The PDK used here is IHP SG13G2 with a modified .lib file: the timing, capacitance and power values were changed, while the .lef, .gds and wire RC files are unchanged. All results below are for the modified .lib, and differ from what the original PDK gives.

--- src/rtl/regfile_mp_if.sv ---
// Register-file bus: decode-side reads/issue and writeback-side writes, plus clear control.
// The pipeline (master) drives addresses/data/enables; the register file (slave) returns data and hazards.
`timescale 1ns/1ps
interface regfile_mp_if #(
  parameter int DATA_W = 8,
  parameter int ADDR_W = 3
);
  logic [ADDR_W-1:0] readREG1, readREG2;
  logic [DATA_W-1:0] readDATA1, readDATA2;
  logic              pend1, pend2;
  logic [ADDR_W-1:0] writeREG, writeREG2;
  logic [DATA_W-1:0] writeDATA, writeDATA2;
  logic              writeCTRL, writeCTRL2;
  logic [ADDR_W-1:0] issueREG;
  logic              issueCTRL;
  logic              clrREQ;
  logic              clrBUSY;

  modport master (
    output readREG1, readREG2, writeREG, writeDATA, writeCTRL,
           writeREG2, writeDATA2, writeCTRL2, issueREG, issueCTRL, clrREQ,
    input  readDATA1, readDATA2, pend1, pend2, clrBUSY
  );

  modport slave (
    input  readREG1, readREG2, writeREG, writeDATA, writeCTRL,
           writeREG2, writeDATA2, writeCTRL2, issueREG, issueCTRL, clrREQ,
    output readDATA1, readDATA2, pend1, pend2, clrBUSY
  );
endinterface

--- src/rtl/regfile_mp.sv ---
// Parametrised 2R/2W register file with same-cycle write bypass, per-register
// pending scoreboard and a one-entry-per-cycle clear sweep.
`timescale 1ns/1ps
module regfile_mp_entry #(
  parameter int DATA_W = 8
) (
  input  logic              clk,
  input  logic              rst,
  input  logic              clr,
  input  logic              wr_en,
  input  logic [DATA_W-1:0] wr_data,
  input  logic              set_pend,
  output logic [DATA_W-1:0] data,
  output logic              pend
);
  logic [DATA_W-1:0] data_q, data_d;
  logic              pend_q, pend_d;

  // An issue landing together with a writeback keeps the entry pending.
  always_comb begin
    data_d = data_q;
    pend_d = pend_q;
    if (clr) begin
      data_d = '0;
      pend_d = 1'b0;
    end else begin
      if (wr_en) begin
        data_d = wr_data;
        pend_d = 1'b0;
      end
      if (set_pend) pend_d = 1'b1;
    end
  end

  always_ff @(posedge clk) begin
    if (rst) begin
      data_q <= '0;
      pend_q <= 1'b0;
    end else begin
      data_q <= data_d;
      pend_q <= pend_d;
    end
  end

  assign data = data_q;
  assign pend = pend_q;
endmodule

module regfile_mp #(
  parameter int DATA_W   = 8,
  parameter int ADDR_W   = 3,
  parameter int ZERO_REG = 0
) (
  input  logic clk,
  input  logic rst,
  regfile_mp_if.slave rf
);
  localparam int DEPTH = 2 ** ADDR_W;

  typedef enum logic {IDLE, SWEEP} state_t;

  state_t            state_q;
  logic [ADDR_W-1:0] ptr_q;
  logic              busy_q;

  logic                         idle, wa, wb, iss;
  logic [DEPTH-1:0][DATA_W-1:0] mem;
  logic [DEPTH-1:0]             pend_v;
  logic [1:0][ADDR_W-1:0]       ra;
  logic [1:0][DATA_W-1:0]       rd;
  logic [1:0]                   pd;

  assign idle = (state_q == IDLE);
  // Accesses to the hardwired zero register are dropped at the source.
  assign wa  = idle && rf.writeCTRL  && !(ZERO_REG != 0 && rf.writeREG  == '0);
  assign wb  = idle && rf.writeCTRL2 && !(ZERO_REG != 0 && rf.writeREG2 == '0);
  assign iss = idle && rf.issueCTRL  && !(ZERO_REG != 0 && rf.issueREG  == '0);

  for (genvar i = 0; i < DEPTH; i++) begin : g_ent
    if (ZERO_REG != 0 && i == 0) begin : g_zero
      assign mem[i]    = '0;
      assign pend_v[i] = 1'b0;
    end else begin : g_reg
      logic hit_a, hit_b;
      assign hit_a = wa && (rf.writeREG  == ADDR_W'(i));
      assign hit_b = wb && (rf.writeREG2 == ADDR_W'(i));
      regfile_mp_entry #(.DATA_W(DATA_W)) u_ent (
        .clk      (clk),
        .rst      (rst),
        .clr      (!idle && (ptr_q == ADDR_W'(i))),
        .wr_en    (hit_a || hit_b),
        .wr_data  (hit_a ? rf.writeDATA : rf.writeDATA2),
        .set_pend (iss && (rf.issueREG == ADDR_W'(i))),
        .data     (mem[i]),
        .pend     (pend_v[i])
      );
    end
  end

  assign ra = {rf.readREG2, rf.readREG1};

  // wa/wb are already gated by IDLE, so the sweep sees raw array contents.
  always_comb begin
    rd = '0;
    pd = '0;
    for (int p = 0; p < 2; p++) begin
      if (wa && rf.writeREG == ra[p])       rd[p] = rf.writeDATA;
      else if (wb && rf.writeREG2 == ra[p]) rd[p] = rf.writeDATA2;
      else                                  rd[p] = mem[ra[p]];
      pd[p] = pend_v[ra[p]] &&
              !((wa && rf.writeREG == ra[p]) || (wb && rf.writeREG2 == ra[p]));
    end
  end

  assign rf.readDATA1 = rd[0];
  assign rf.readDATA2 = rd[1];
  assign rf.pend1     = pd[0];
  assign rf.pend2     = pd[1];
  assign rf.clrBUSY   = busy_q;

  // Terminal compare precedes the increment, so the sweep never wraps.
  always_ff @(posedge clk) begin
    if (rst) begin
      state_q <= IDLE;
      ptr_q   <= '0;
      busy_q  <= 1'b0;
    end else begin
      case (state_q)
        IDLE: begin
          if (rf.clrREQ) begin
            state_q <= SWEEP;
            ptr_q   <= '0;
            busy_q  <= 1'b1;
          end
        end
        SWEEP: begin
          if (ptr_q == ADDR_W'(DEPTH - 1)) begin
            state_q <= IDLE;
            ptr_q   <= '0;
            busy_q  <= 1'b0;
          end else begin
            ptr_q <= ptr_q + 1'b1;
          end
        end
        default: begin
          state_q <= IDLE;
          ptr_q   <= '0;
          busy_q  <= 1'b0;
        end
      endcase
    end
  end
endmodule

--- src/flat_wrapper.sv ---
// flat-port wrapper written by rule: the top's interface ports become plain ports
module regfile_mp_flat 
#(
  parameter int DATA_W   = 8,
  parameter int ADDR_W   = 3,
  parameter int ZERO_REG = 0
)
  (clk, rst, rf_readREG1, rf_readREG2, rf_writeREG, rf_writeDATA, rf_writeCTRL, rf_writeREG2, rf_writeDATA2, rf_writeCTRL2, rf_issueREG, rf_issueCTRL, rf_clrREQ, rf_readDATA1, rf_readDATA2, rf_pend1, rf_pend2, rf_clrBUSY);
  regfile_mp_if #(.DATA_W(DATA_W), .ADDR_W(ADDR_W)) rf_i ();
  input  logic clk;
  input  logic rst;
  input wire logic [$bits(rf_i.readREG1)-1:0] rf_readREG1;
  input wire logic [$bits(rf_i.readREG2)-1:0] rf_readREG2;
  input wire logic [$bits(rf_i.writeREG)-1:0] rf_writeREG;
  input wire logic [$bits(rf_i.writeDATA)-1:0] rf_writeDATA;
  input wire logic [$bits(rf_i.writeCTRL)-1:0] rf_writeCTRL;
  input wire logic [$bits(rf_i.writeREG2)-1:0] rf_writeREG2;
  input wire logic [$bits(rf_i.writeDATA2)-1:0] rf_writeDATA2;
  input wire logic [$bits(rf_i.writeCTRL2)-1:0] rf_writeCTRL2;
  input wire logic [$bits(rf_i.issueREG)-1:0] rf_issueREG;
  input wire logic [$bits(rf_i.issueCTRL)-1:0] rf_issueCTRL;
  input wire logic [$bits(rf_i.clrREQ)-1:0] rf_clrREQ;
  output wire logic [$bits(rf_i.readDATA1)-1:0] rf_readDATA1;
  output wire logic [$bits(rf_i.readDATA2)-1:0] rf_readDATA2;
  output wire logic [$bits(rf_i.pend1)-1:0] rf_pend1;
  output wire logic [$bits(rf_i.pend2)-1:0] rf_pend2;
  output wire logic [$bits(rf_i.clrBUSY)-1:0] rf_clrBUSY;
  assign rf_i.readREG1 = rf_readREG1;
  assign rf_i.readREG2 = rf_readREG2;
  assign rf_i.writeREG = rf_writeREG;
  assign rf_i.writeDATA = rf_writeDATA;
  assign rf_i.writeCTRL = rf_writeCTRL;
  assign rf_i.writeREG2 = rf_writeREG2;
  assign rf_i.writeDATA2 = rf_writeDATA2;
  assign rf_i.writeCTRL2 = rf_writeCTRL2;
  assign rf_i.issueREG = rf_issueREG;
  assign rf_i.issueCTRL = rf_issueCTRL;
  assign rf_i.clrREQ = rf_clrREQ;
  assign rf_readDATA1 = rf_i.readDATA1;
  assign rf_readDATA2 = rf_i.readDATA2;
  assign rf_pend1 = rf_i.pend1;
  assign rf_pend2 = rf_i.pend2;
  assign rf_clrBUSY = rf_i.clrBUSY;
  regfile_mp #(.DATA_W(DATA_W), .ADDR_W(ADDR_W), .ZERO_REG(ZERO_REG)) u_core (.clk(clk), .rst(rst), .rf(rf_i));
endmodule
--- config.mk ---
export PLATFORM = ihp-sg13g2
export DESIGN_NAME = regfile_mp_flat
export DESIGN_NICKNAME = d
export VERILOG_FILES = /design/src/rtl/regfile_mp_if.sv /design/src/rtl/regfile_mp.sv /design/src/flat_wrapper.sv
export SDC_FILE = /design/constraint.sdc
export NUM_CORES = 1
export LEC_CHECK = 0
export ABC_AREA = 1
export BUFFER_PORTS_ARGS = -buffer_cell sg13g2_buf_2
export CAP_MARGIN = 15
export CORE_AREA = 35 35 198 168
export CTS_CLUSTER_SIZE = 6
export DETAILED_ROUTE_END_ITERATION = 12
export DIE_AREA = 0 0 233 203
export LIB_FILES = /design/modified/sg13g2_stdcell_typ_1p20V_25C.lib
export PLACE_DENSITY = 0.89
export REMOVE_ABC_BUFFERS = 1
export SYNTH_ARGS = -nofsm -noshare
export SYNTH_HDL_FRONTEND = slang
export SYNTH_HIERARCHICAL = 1
export SYNTH_SLANG_ARGS = --single-unit
--- constraint.sdc ---
create_clock -name clk -period 2.7 [get_ports clk]
set_input_delay 0.81 -clock clk [delete_from_list [all_inputs] [get_ports clk]]
set_output_delay 0.81 -clock clk [all_outputs]
set_load 0.01 [all_outputs]
--- ihp-sg13g2_excerpts/config.mk ---
# From ihp-sg13g2/config.mk (excerpt)
# A value set with ?= is a default, which the design's own settings replace.
export DONT_USE_CELLS += \
sg13g2_lgcp_1 \
sg13g2_sighold \
sg13g2_slgcp_1 \
sg13g2_dfrbp_2
export CORE_MARGIN ?= 17.5
export PLACE_DENSITY ?= 0.65
export MIN_ROUTING_LAYER    ?= Metal2
export MAX_ROUTING_LAYER    ?= Metal5
--- ihp-sg13g2_excerpts/tech.lef ---
# From ihp-sg13g2/lef/sg13g2_tech.lef (excerpt)
LAYER Metal2
  TYPE ROUTING ;
  DIRECTION VERTICAL ;
  PITCH 0.48 ;
  WIDTH 0.20 ;
END Metal2
LAYER Metal3
  TYPE ROUTING ;
  DIRECTION HORIZONTAL ;
  PITCH 0.42 ;
  WIDTH 0.20 ;
END Metal3
LAYER Metal4
  TYPE ROUTING ;
  DIRECTION VERTICAL ;
  PITCH 0.48 ;
  WIDTH 0.20 ;
END Metal4
LAYER Metal5
  TYPE ROUTING ;
  DIRECTION HORIZONTAL ;
  PITCH 0.42 ;
  WIDTH 0.20 ;
END Metal5
# From ihp-sg13g2/lef/sg13g2_stdcell.lef (excerpt)
SITE CoreSite
  CLASS CORE ;
  SIZE 0.48 BY 3.78 ;
END CoreSite
--- ihp-sg13g2_excerpts/setRC.tcl ---
# From ihp-sg13g2/setRC.tcl (excerpt)
# Resistance in kohm and capacitance in pF, per um of wire. Final timing uses extracted values instead.
set_layer_rc -layer Metal2 -resistance 2.53519E-03 -capacitance 1.69121E-04
set_layer_rc -layer Metal3 -resistance 1.54329E-03 -capacitance 1.82832E-04
set_layer_rc -layer Metal4 -resistance 6.31424E-04 -capacitance 1.66454E-04
set_layer_rc -layer Metal5 -resistance 6.84051E-04 -capacitance 8.57431E-05
set_wire_rc -signal -resistance 2.07259E-03 -capacitance 1.73072E-04
set_wire_rc -clock -resistance 2.48603E-03 -capacitance 1.44812E-04
--- ihp-sg13g2_excerpts/modified/cells.lib ---
/* modified .lib: these are not the original PDK's values */
/* An excerpt, not the whole library; the values are the modified ones that the flow read. Cells:
   for some kinds of gate, the type with the most instances after synthesis of run 1. Some cells of
   the worst setup path after layout of run 1 are included. Some of that path's arcs have their
   delay table, with only the index points near the path's slews and loads. The other tables are
   samples, cut to their first index points. Other cells, attributes and tables are omitted. */
/* /design/modified/sg13g2_stdcell_typ_1p20V_25C.lib (modified) */
library (sg13g2_stdcell_typ_1p20V_25C) {
  delay_model : table_lookup;
  capacitive_load_unit (1,pf);
  leakage_power_unit : "1pW";
  time_unit : "1ns";
  voltage_unit : "1V";
  nom_voltage : 1.2;
  power_lut_template (POWER_7x7ds1) {
    variable_1 : input_transition_time;
    variable_2 : total_output_net_capacitance;
  }
  lu_table_template (TIMING_DELAY_7x7ds1) {
    variable_1 : input_net_transition;
    variable_2 : total_output_net_capacitance;
  }
  power_lut_template (passive_POWER_7x1ds1) {
    variable_1 : input_transition_time;
  }
  cell (sg13g2_a21oi_1) {
    area : 9.072;
    cell_leakage_power : 45.7908;
    pin (Y) {
      direction : "output";
      function : "!((A1*A2)+B1)";
      timing () {
        related_pin : "A1";
        timing_sense : negative_unate;
        timing_type : combinational;
        cell_rise (TIMING_DELAY_7x7ds1) {
          index_1 ("0.0186, 0.0966");
          index_2 ("0.001, 0.0234, 0.039");
          values ( \
            "0.0511321, 0.194786, 0.292922", \
            "0.0791861, 0.230167, 0.328765" \
          );
        }
        cell_fall (TIMING_DELAY_7x7ds1) {
          index_1 ("0.0186, 0.0966, 0.174, 0.3294, 0.6408");
          index_2 ("0.001, 0.0234");
          values ( \
            "0.043041, 0.146362", \
            "0.0748095, 0.192153", \
            "0.0946843, 0.232427", \
            "0.122216, 0.29621", \
            "0.160646, 0.391374" \
          );
        }
      }
      internal_power () {
        related_pin : "B1";
        rise_power (POWER_7x7ds1) {
          index_1 ("0.0186, 0.0966");
          index_2 ("0.001, 0.0234");
          values ( \
            "0.00295441, 0.00354387", \
            "0.0028761, 0.00321601" \
          );
        }
      }
    }
    pin (A1) {
      direction : "input";
      capacitance : 0.00262211;
    }
    pin (A2) {
      direction : "input";
      capacitance : 0.00265306;
    }
    pin (B1) {
      direction : "input";
      capacitance : 0.00250411;
    }
  }
  cell (sg13g2_buf_1) {
    area : 7.2576;
    cell_leakage_power : 84.9441;
    pin (X) {
      direction : "output";
      function : "A";
    }
    pin (A) {
      direction : "input";
      capacitance : 0.00190125;
    }
  }
  cell (sg13g2_buf_2) {
    area : 9.072;
    pin (X) {
      direction : "output";
      function : "A";
      timing () {
        related_pin : "A";
        timing_sense : positive_unate;
        timing_type : combinational;
        cell_fall (TIMING_DELAY_7x7ds1) {
          index_1 ("0.0186, 0.0966");
          index_2 ("0.001, 0.0468, 0.078");
          values ( \
            "0.0714258, 0.143405, 0.184516", \
            "0.113875, 0.187374, 0.228585" \
          );
        }
      }
    }
    pin (A) {
      direction : "input";
      capacitance : 0.00220018;
    }
  }
  cell (sg13g2_buf_8) {
    area : 23.5872;
    pin (X) {
      direction : "output";
      function : "A";
      timing () {
        related_pin : "A";
        timing_sense : positive_unate;
        timing_type : combinational;
        cell_fall (TIMING_DELAY_7x7ds1) {
          index_1 ("0.0186, 0.0966");
          index_2 ("0.001, 0.1872");
          values ( \
            "0.0737577, 0.150443", \
            "0.117232, 0.195333" \
          );
        }
      }
    }
    pin (A) {
      direction : "input";
      capacitance : 0.00719526;
    }
  }
  cell (sg13g2_dfrbpq_1) {
    area : 48.9888;
    cell_leakage_power : 188.891;
    pin (Q) {
      direction : "output";
      function : "IQ";
      timing () {
        related_pin : "CLK";
        timing_sense : non_unate;
        timing_type : rising_edge;
        cell_rise (TIMING_DELAY_7x7ds1) {
          index_1 ("0.0186, 0.0966");
          index_2 ("0.001, 0.0234");
          values ( \
            "0.243847, 0.345627", \
            "0.302457, 0.405135" \
          );
        }
      }
    }
    pin (CLK) {
      direction : "input";
      capacitance : 0.00199417;
      internal_power () {
        rise_power (passive_POWER_7x1ds1) {
          index_1 ("0.0186, 0.0966");
          values ( \
            "0.0171225, 0.0165238" \
          );
        }
      }
    }
    pin (D) {
      direction : "input";
      capacitance : 0.00102213;
    }
    pin (RESET_B) {
      direction : "input";
      capacitance : 0.0036624;
    }
    ff (IQ,IQN) {
      clear : "RESET_B'";
      clocked_on : "CLK";
      next_state : "D";
    }
  }
  cell (sg13g2_inv_1) {
    area : 5.4432;
    cell_leakage_power : 30.8716;
    pin (Y) {
      direction : "output";
      function : "!(A)";
      timing () {
        related_pin : "A";
        timing_sense : negative_unate;
        timing_type : combinational;
        cell_rise (TIMING_DELAY_7x7ds1) {
          index_1 ("0.0186, 0.0966, 0.174");
          index_2 ("0.001, 0.0234, 0.039");
          values ( \
            "0.0366052, 0.151116, 0.228084", \
            "0.0709035, 0.226735, 0.306769", \
            "0.0880376, 0.286633, 0.376002" \
          );
        }
      }
    }
    pin (A) {
      direction : "input";
      capacitance : 0.00189252;
    }
  }
  cell (sg13g2_nand2_1) {
    area : 7.2576;
    cell_leakage_power : 43.0602;
    pin (Y) {
      direction : "output";
      function : "!(A*B)";
      timing () {
        related_pin : "A";
        timing_sense : negative_unate;
        timing_type : combinational;
        cell_rise (TIMING_DELAY_7x7ds1) {
          index_1 ("0.0186, 0.0966");
          index_2 ("0.001, 0.0234, 0.039");
          values ( \
            "0.0427098, 0.163297, 0.24458", \
            "0.0821665, 0.243484, 0.327667" \
          );
        }
      }
    }
    pin (A) {
      direction : "input";
      capacitance : 0.00268391;
    }
    pin (B) {
      direction : "input";
      capacitance : 0.00276965;
    }
  }
  cell (sg13g2_nor2_1) {
    area : 7.2576;
    cell_leakage_power : 39.8033;
    pin (Y) {
      direction : "output";
      function : "!(A+B)";
      timing () {
        related_pin : "A";
        timing_sense : negative_unate;
        timing_type : combinational;
        cell_rise (TIMING_DELAY_7x7ds1) {
          index_1 ("0.0186, 0.0966, 0.174");
          index_2 ("0.001, 0.0234, 0.039");
          values ( \
            "0.0520154, 0.214417, 0.325743", \
            "0.0813571, 0.25301, 0.36471", \
            "0.0973003, 0.286683, 0.399808" \
          );
        }
      }
      internal_power () {
        related_pin : "B";
        rise_power (POWER_7x7ds1) {
          index_1 ("0.0186, 0.0966, 0.174");
          index_2 ("0.001, 0.0234");
          values ( \
            "0.00249055, 0.00295639", \
            "0.00239755, 0.00267397", \
            "0.00256935, 0.00264931" \
          );
        }
      }
    }
    pin (A) {
      direction : "input";
      capacitance : 0.00255417;
    }
    pin (B) {
      direction : "input";
      capacitance : 0.00245201;
    }
  }
  cell (sg13g2_o21ai_1) {
    area : 9.072;
    cell_leakage_power : 54.4552;
    pin (Y) {
      direction : "output";
      function : "!((A1+A2)*B1)";
      timing () {
        related_pin : "A2";
        timing_sense : negative_unate;
        timing_type : combinational;
        cell_rise (TIMING_DELAY_7x7ds1) {
          index_1 ("0.0186, 0.0966, 0.174");
          index_2 ("0.001, 0.0234");
          values ( \
            "0.0818773, 0.30291", \
            "0.123056, 0.352789", \
            "0.151959, 0.401513" \
          );
        }
      }
    }
    pin (A1) {
      direction : "input";
      capacitance : 0.00266352;
    }
    pin (A2) {
      direction : "input";
      capacitance : 0.00263907;
    }
    pin (B1) {
      direction : "input";
      capacitance : 0.00253561;
    }
  }
  cell (sg13g2_tiehi) {
    area : 7.2576;
    cell_leakage_power : 35.4203;
    pin (L_HI) {
      direction : "output";
      function : "1";
    }
  }
  cell (sg13g2_xor2_1) {
    area : 14.5152;
    cell_leakage_power : 118.283;
    pin (X) {
      direction : "output";
      function : "(A^B)";
      timing () {
        related_pin : "A";
        timing_sense : non_unate;
        timing_type : combinational;
        cell_rise (TIMING_DELAY_7x7ds1) {
          index_1 ("0.0186, 0.0966");
          index_2 ("0.001, 0.0234");
          values ( \
            "0.103945, 0.337481", \
            "0.154591, 0.396068" \
          );
        }
      }
    }
    pin (A) {
      direction : "input";
      capacitance : 0.00436641;
    }
    pin (B) {
      direction : "input";
      capacitance : 0.00390306;
    }
  }
}
# results with the modified .lib
[Cells and area after synthesis of run 1, for the excerpt's cell types]
Cells by type
  nor2_1: count 273, area of all instances 1981.3 um^2
  a21oi_1: count 171, area of all instances 1551.3 um^2
  inv_1: count 111, area of all instances 604.2 um^2
  dfrbpq_1: count 77, area of all instances 3772.1 um^2
  nand2_1: count 44, area of all instances 319.3 um^2
  buf_1: count 29, area of all instances 210.5 um^2
  o21ai_1: count 24, area of all instances 217.7 um^2
  tiehi: count 9, area of all instances 65.3 um^2
  buf_8: count 8, area of all instances 188.7 um^2
  buf_2: count 7, area of all instances 63.5 um^2
  xor2_1: count 1, area of all instances 14.5 um^2
  types not in the excerpt (15): count 301, area of all instances 4112.6 um^2
  all cells: count 1055, area of all instances 13101.1 um^2

[Cell delays on the worst setup path of the routed design of run 1]
Loads are pin plus wire capacitance. Wire resistance can move a delay away from a plain table lookup.
Launch
  path kind: input to output
  arrival at the input port: 0.8100 ns
Arc by arc
  buf_8: timing arc A->X, transitions fall->fall, input wire delay 0.0002 ns, slew at the input 0.0004 ns, fanout 5, load 0.0556 pF, cell delay 0.0853 ns, output arrival 0.8955 ns
  buf_16: timing arc A->X, transitions fall->fall, input wire delay 0.0018 ns, slew at the input 0.0405 ns, fanout 3, load 0.0350 pF, cell delay 0.0930 ns, output arrival 0.9903 ns
  buf_2: timing arc A->X, transitions fall->fall, input wire delay 0.0006 ns, slew at the input 0.0269 ns, fanout 3, load 0.0227 pF, cell delay 0.1099 ns, output arrival 1.1008 ns
  buf_8: timing arc A->X, transitions fall->fall, input wire delay 0.0006 ns, slew at the input 0.0546 ns, fanout 5, load 0.0267 pF, cell delay 0.1044 ns, output arrival 1.2058 ns
  a21oi_1: timing arc A1->Y, transitions fall->rise, input wire delay 0.0004 ns, slew at the input 0.0306 ns, fanout 1, load 0.0054 pF, cell delay 0.0838 ns, output arrival 1.2900 ns
  inv_1: timing arc A->Y, transitions rise->fall, input wire delay 0.0001 ns, slew at the input 0.1024 ns, fanout 1, load 0.0056 pF, cell delay 0.1015 ns, output arrival 1.3916 ns
  o21ai_1: timing arc A2->Y, transitions fall->rise, input wire delay 0.0001 ns, slew at the input 0.0674 ns, fanout 1, load 0.0154 pF, cell delay 0.2537 ns, output arrival 1.6453 ns
  a21oi_1: timing arc A1->Y, transitions rise->fall, input wire delay 0.0004 ns, slew at the input 0.2566 ns, fanout 1, load 0.0116 pF, cell delay 0.1833 ns, output arrival 1.8290 ns
  inv_1: timing arc A->Y, transitions fall->rise, input wire delay 0.0002 ns, slew at the input 0.1324 ns, fanout 1, load 0.0084 pF, cell delay 0.1372 ns, output arrival 1.9664 ns
  a21oi_1: timing arc A1->Y, transitions rise->fall, input wire delay 0.0001 ns, slew at the input 0.1082 ns, fanout 1, load 0.0055 pF, cell delay 0.1018 ns, output arrival 2.0683 ns
  buf_2: timing arc A->X, transitions fall->fall, input wire delay 0.0000 ns, slew at the input 0.0704 ns, fanout 1, load 0.0179 pF, cell delay 0.1263 ns, output arrival 2.1947 ns
End of the path
  data arrival time: 2.1952 ns
  data required time: 1.8900 ns
  slack: -0.3052 ns

# results with the modified .lib
==> impl_metrics.env, run 1 <==
export IMPL_overflow=0
export IMPL_coreArea_um2=20900
export IMPL_clock_latency_ps=330
export IMPL_firstDrtPassIters=5
export IMPL_synth_cell_types=26
export IMPL_htree_num_levels=4
export IMPL_synth_largest_area_cell="dfrbpq_1"
export IMPL_gr_usage_all_layers_pct=10.0
export IMPL_hold_ws_ps=448
export IMPL_dieArea_um2=47300
export IMPL_yosysWarnings=12
export IMPL_startpoint_type="primary input"
export IMPL_layout_nets=1376
export IMPL_gp_congestion=0.560
export IMPL_via_count=8924
export IMPL_grt_pass1_vias=7682
export IMPL_final_antenna_net_count=0
export IMPL_wl_um=41300
export IMPL_peakVddDrop_mv=3.86
export IMPL_violations="max-fanout violations, negative setup slack"
export IMPL_num_antenna_cells=0
export IMPL_end_kind="output pin"
export IMPL_mostFrequentLayoutCell="nor2_1"
export IMPL_crit_start="rf_readREG2[2]"
export IMPL_clockBufferDepth=2
export IMPL_hold_class="reg2reg"
export IMPL_post_drt_wl_per_cell_um=30.8
export IMPL_postSynthCellCount=1055
export IMPL_p_leak_nw=245
export IMPL_fin_util_pct=78.8
export IMPL_drive_gt1_share_pct=32.0
export IMPL_maxCapViolCount=0
export IMPL_status="finished, violations left"
export IMPL_slew_violations=0
export IMPL_metal3_length_um=17600
export IMPL_wl_metal4_um=6800
export IMPL_fin_skew_ps=3.62
export IMPL_worst_slew_pin_slew_ps=499
export IMPL_crit_type="in2out"
export IMPL_path_clk_slew_ps=30
export IMPL_ctsHoldBuffers=0
export IMPL_netlist_area_leader_share_pct=28.8
export IMPL_fp_row_count=34
export IMPL_final_cell_mix="240 x nor2_1, 153 x a21oi_1, 145 x buf_1, 115 x nor2_2, 99 x inv_1"
export IMPL_drt_initial_drc_count=1010
export IMPL_dpl_hpwl_um=28300
export IMPL_hold_path_startpoint="u_core/g_ent[2].g_reg.u_ent/pend"
export IMPL_rsz0062_at_grt="true"
export IMPL_nFillCells=789
export IMPL_areaGrowthSynthToFinish_pct=25.7
export IMPL_vias_per_cell=6.66
export IMPL_highest_layer="Metal5"
export IMPL_slew_headroom_pct=80.1
export IMPL_ys_seq_area_share_pct=28.8
export IMPL_grt_pass1_wl_um=54700
export IMPL_reg2reg_from="u_core/state_q"
export IMPL_drc=0
export IMPL_well_tap_count=0
export IMPL_r2r_end="u_core/g_ent[2].g_reg.u_ent/data[5]"
export IMPL_worst_r2r_path_depth=13
export IMPL_critPathArrivalTime_ps=2200
export IMPL_drv_fanout=1
export IMPL_fin_ws_ps=-305
export IMPL_antenna_found_initial=0
export IMPL_setup_viol=18
export IMPL_io_pins=56
export IMPL_cts_root_buf="buf_8"
export IMPL_rrSetupSlack_ps=290
export IMPL_hold_end="u_core/g_ent[2].g_reg.u_ent/pend"
export IMPL_avgSynthCellArea_um2=12.4
export IMPL_required_ps=1890
export IMPL_start_util_pct=62.6
export IMPL_die_w_um=233
export IMPL_clock_fmax_mhz=333
export IMPL_post_route_period_util_pct=111
export IMPL_tns_ps=-2810
export IMPL_hold_depth=2
export IMPL_p_per_area_nw_per_um2=270
export IMPL_path_max_fanout=5
export IMPL_synthTopCellsByArea="dfrbpq_1 29%, nor2_1 15%, a21oi_1 12%"
export IMPL_tritoncts="done"
export IMPL_cts_buffers=17
export IMPL_port_buffers=55
export IMPL_syn_area_um2=13100
export IMPL_ys_ff_latch=77
export IMPL_min_period_ps=3010
export IMPL_cts_sinks=77
export IMPL_die_height_um=203
export IMPL_grt_max_degree=17
export IMPL_finalHoldViolCount=0
export IMPL_wl_metal2_um=16000
[timing repair]
| item | in CTS | in global routing |
|---|---|---|
| pin swaps | 24 | 36 |
| cloned | 0 | 0 |
| setup buffers | 8 | 16 |
| endpoints found under the setup margin | 18 | 18 |
| resized for setup | 98 | 76 |
[routing by layer]
metal	up-vias	global-route usage [%]
Metal1	3923	-
Metal2	3866	22.3
Metal3	1027	17.3
Metal4	108	0.894
Metal5	-	0.0580
[cell usage after synthesis, drive strengths merged]
master,count
nor3,124
o21ai,24
a21oi,179
nand3,1
dfrbpq,77
inv,142
a221oi,4
nand2,53
buf,61
nor2b,7
nand2b,1
xor2,1
tiehi,9
nor2,355
a22oi,17
[final cells by class]
| class | count | area, µm² | share of cell area (%) |
|---|---|---|---|
| Inverter | 142 | 1200 | 7.29 |
| Tie cell | 77 | 559 | 3.39 |
| Timing Repair Buffer | 258 | 2610 | 15.8 |
| Clock buffer | 20 | 777 | 4.71 |
| Multi-Input combinational cell | 766 | 7560 | 45.9 |
| Sequential cell | 77 | 3770 | 22.9 |
[power by group]
group / internal [mW] / switching (mW)
Clock: 0.880 / 0.348
Combinational: 0.286 / 0.404
Sequential: 2.49 / 0.0289
[worst max path at each step]
stage	end	slack (ps)	cells after the start
floorplan	rf_readDATA2[7]	-50	8
CTS	rf_readDATA2[4]	-70	11
global route	rf_readDATA2[6]	-340	11
finish	rf_readDATA2[6]	-310	11
global placement	rf_readDATA2[1]	-260	11
detailed placement	rf_readDATA2[1]	-270	11
[logic make-up (layout without fill, tap and decap cells)]
kind of cell,after synthesis,count (layout),share of synthesized area [%]
other,9,77,0.499
buffers and inverters,203,420,16.1
AO/OA/AOI/OAI,224,224,16.2
AND/OR/NAND/NOR,541,541,38.3
XOR/XNOR,1,1,0.111
flip-flops,77,77,28.8
[through the flow]
step	cells	power, mW	setup slack [ps]	area, µm²
after global placement	1297	3.07	-258	14500
final	1340	4.44	-305	16500
after floorplan	1062	2.85	-53.8	12600
after global routing	1340	4.53	-339	16500
after CTS	1325	4.35	-66.9	15900
after detailed placement	1297	3.09	-272	14500
[critical path: stages]
cell	delay [ps]
buf_8	90
buf_16	90
buf_2	110
buf_8	100
a21oi_1	80
inv_1	100
o21ai_1	250
a21oi_1	180
inv_1	140
a21oi_1	100
buf_2	130
[flip-flops by register name, indices dropped and copies added, names as in the netlist]
register                       flops
u_core/state_q                     1
u_core/g_ent.g_reg.u_ent/data     64
u_core/rf.clrBUSY                  1
u_core/ptr_q                       3
u_core/g_ent.g_reg.u_ent/pend      8
(Power assumes the default switching activity.)
==> inputs of run 2 (changes only) <==
CORE_AREA = 35 35 180 183   (was 35 35 198 168)
CTS_BUF_LIST = sg13g2_buf_4 sg13g2_buf_8   (was not set)
DIE_AREA = 0 0 215 218   (was 0 0 233 203)
# results with the modified .lib
==> run 2 against run 1 <==
Against the previous run: flip-flop and latch count unchanged; highest routed layer unchanged; clock power decreased by 40%; the flow still finishes with violations (max-fanout violations, negative setup slack); wire length increased by 3.0%; design area decreased by 2.9%; critical endpoint is now rf_readDATA2[7].
==> impl_metrics.env, run 2 (synthesis results as in run 1) <==
export IMPL_max_stage_delay_ps=220
export IMPL_hold_class="reg2reg"
export IMPL_nFillCells=866
export IMPL_tritoncts="done"
export IMPL_layout_nets=1377
export IMPL_areaGrowthSynthToFinish_pct=22.1
export IMPL_fin_ws_ps=-356
export IMPL_cpMostUsedCell="nor2_2"
export IMPL_dp_cells=1298
export IMPL_num_antenna_cells=0
export IMPL_status="finished, violations left"
export IMPL_gr_usage_all_layers_pct=10.9
export IMPL_multi_input_area_um2=7500
export IMPL_final_cell_mix="248 x nor2_1, 159 x a21oi_1, 158 x buf_1, 107 x nor2_2, 103 x inv_1"
export IMPL_stdcell_count=1341
export IMPL_metal3_length_um=15700
export IMPL_post_route_period_util_pct=113
export IMPL_finalHoldViolCount=0
export IMPL_cts_buffers=17
export IMPL_required_ps=1890
export IMPL_grt_pass1_vias=7886
export IMPL_fp_row_count=38
export IMPL_cts_sinks=77
export IMPL_fin_skew_ps=11.5
export IMPL_worst_r2r_path_depth=13
export IMPL_seq_area_um2=3770
export IMPL_grt_pass1_wl_um=57200
export IMPL_vias_per_cell=6.71
export IMPL_cts_root_buf="buf_8"
export IMPL_path_clk_slew_ps=30
export IMPL_rsz0062_at_grt="true"
export IMPL_grt_max_degree=17
export IMPL_wl_metal2_um=17000
export IMPL_p_per_area_nw_per_um2=246
export IMPL_overflow=0
export IMPL_die_w_um=215
export IMPL_gp_congestion=0.657
export IMPL_via_count=8997
export IMPL_drc=0
export IMPL_hold_depth=2
export IMPL_slew_headroom_pct=76.1
export IMPL_setup_viol=18
export IMPL_well_tap_count=0
export IMPL_htree_num_levels=4
export IMPL_fin_util_pct=76.8
export IMPL_min_period_ps=3060
export IMPL_dieArea_um2=46900
export IMPL_post_route_cell_area_um2=16000
export IMPL_drive_gt1_share_pct=29.5
export IMPL_violations="max-fanout violations, negative setup slack"
export IMPL_wl_metal4_um=9010
export IMPL_final_antenna_net_count=0
export IMPL_clock_latency_ps=270
export IMPL_wl_um=42500
export IMPL_p_leak_nw=242
export IMPL_drv_fanout=1
export IMPL_startpoint_type="primary input"
export IMPL_post_drt_wl_per_cell_um=31.7
export IMPL_io_pins=56
export IMPL_clockBufferDepth=2
export IMPL_coreArea_um2=20800
export IMPL_place_area_um2=14500
export IMPL_cpMaxStageDelayCell="nor2_2"
export IMPL_crit_type="in2out"
export IMPL_worst_slew_pin_slew_ps=599
export IMPL_maxCapViolCount=0
export IMPL_die_height_um=218
export IMPL_path_max_fanout=5
export IMPL_end_kind="output pin"
export IMPL_critPathArrivalTime_ps=2250
export IMPL_clock_fmax_mhz=327
export IMPL_port_buffers=55
export IMPL_firstDrtPassIters=5
export IMPL_slew_violations=0
export IMPL_drt_initial_drc_count=1197
export IMPL_peakVddDrop_mv=3.42
export IMPL_start_util_pct=62.9
export IMPL_largest_register_ffs=64
export IMPL_tns_ps=-4140
export IMPL_antenna_found_initial=0
export IMPL_dpl_hpwl_um=28900
export IMPL_mostFrequentLayoutCell="nor2_1"
export IMPL_ctsHoldBuffers=0
export IMPL_hold_ws_ps=448
export IMPL_cp_cell_sequence="buf_2 > inv_4 > nor2_1 > nor2_2 > nand2_2 > nor2_2 > inv_4 > buf_1 > nor2_2 > a21oi_1 > nand2_2 > buf_2"
[run 2: changes by cell type in the layout (fill, tap and decap cells not counted), moves of 6 or more]
| cell | previous run | this run |
|---|---|---|
| nor2_2 | 115 | 107 |
| buf_16 | 19 | 5 |
| nand2_2 | 20 | 14 |
| nor2_1 | 240 | 248 |
| buf_8 | 27 | 34 |
| a21oi_2 | 26 | 20 |
| nand2_1 | 33 | 39 |
| buf_1 | 145 | 158 |
| a21oi_1 | 153 | 159 |
| buf_2 | 79 | 71 |
[run 2: metal layers]
layer | up-vias | track usage, % | part of all wire [%]
Metal2 | 3830 | 25.6 | 40
Metal3 | 1097 | 15.9 | 37
Metal1 | 3928 | - | -
Metal5 | - | 0.0676 | 1.9
Metal4 | 142 | 3.34 | 21
[run 2: what timing repair did]
item | CTS | global route
cloned | 0 | 0
setup buffers | 14 | 13
hold endpoints to repair | 0 | 0
setup endpoints to repair | 18 | 18
pin swaps | 22 | 23
resized for setup | 107 | 54
[run 2: through the flow]
stage                     worst slack (ps)  total power [mW]
after floorplan                      -53.8              2.85
after global placement                -274              3.08
after detailed placement              -278              3.09
after CTS                             -131              3.86
after global routing                  -348              4.02
final                                 -356              3.94
[run 2: worst paths after layout]
kind,from,endpoint,slack [ps]
setup reg to reg,u_core/state_q,u_core/g_ent[7].g_reg.u_ent/data[6],160
hold / removal,u_core/g_ent[7].g_reg.u_ent/pend,u_core/g_ent[7].g_reg.u_ent/pend,450
setup / recovery,rf_writeREG[2],rf_readDATA2[7],-360
hold reg to reg,u_core/g_ent[7].g_reg.u_ent/pend,u_core/g_ent[7].g_reg.u_ent/pend,450
[run 2: layout make-up]
class,count,share of cell area (%)
flip-flops and latches,77,23.6
inverters,142,7.57
clock inverters,3,0.102
multi-input cells,766,46.9
clock buffers,17,2.51
tie cells,77,3.49
repair buffers,259,15.8
[run 2: critical path: cells and delay by family]
kind / cells / cell delay, ps
AO/OA/AOI/OAI: 1 / 80
buffers and inverters: 5 / 560
AND/OR/NAND/NOR: 6 / 800
[run 2: power breakdown]
group	total (mW)	internal [mW]	switching, mW
Clock	0.742	0.448	0.295
Combinational	0.679	0.275	0.403
Sequential	2.52	2.49	0.0275
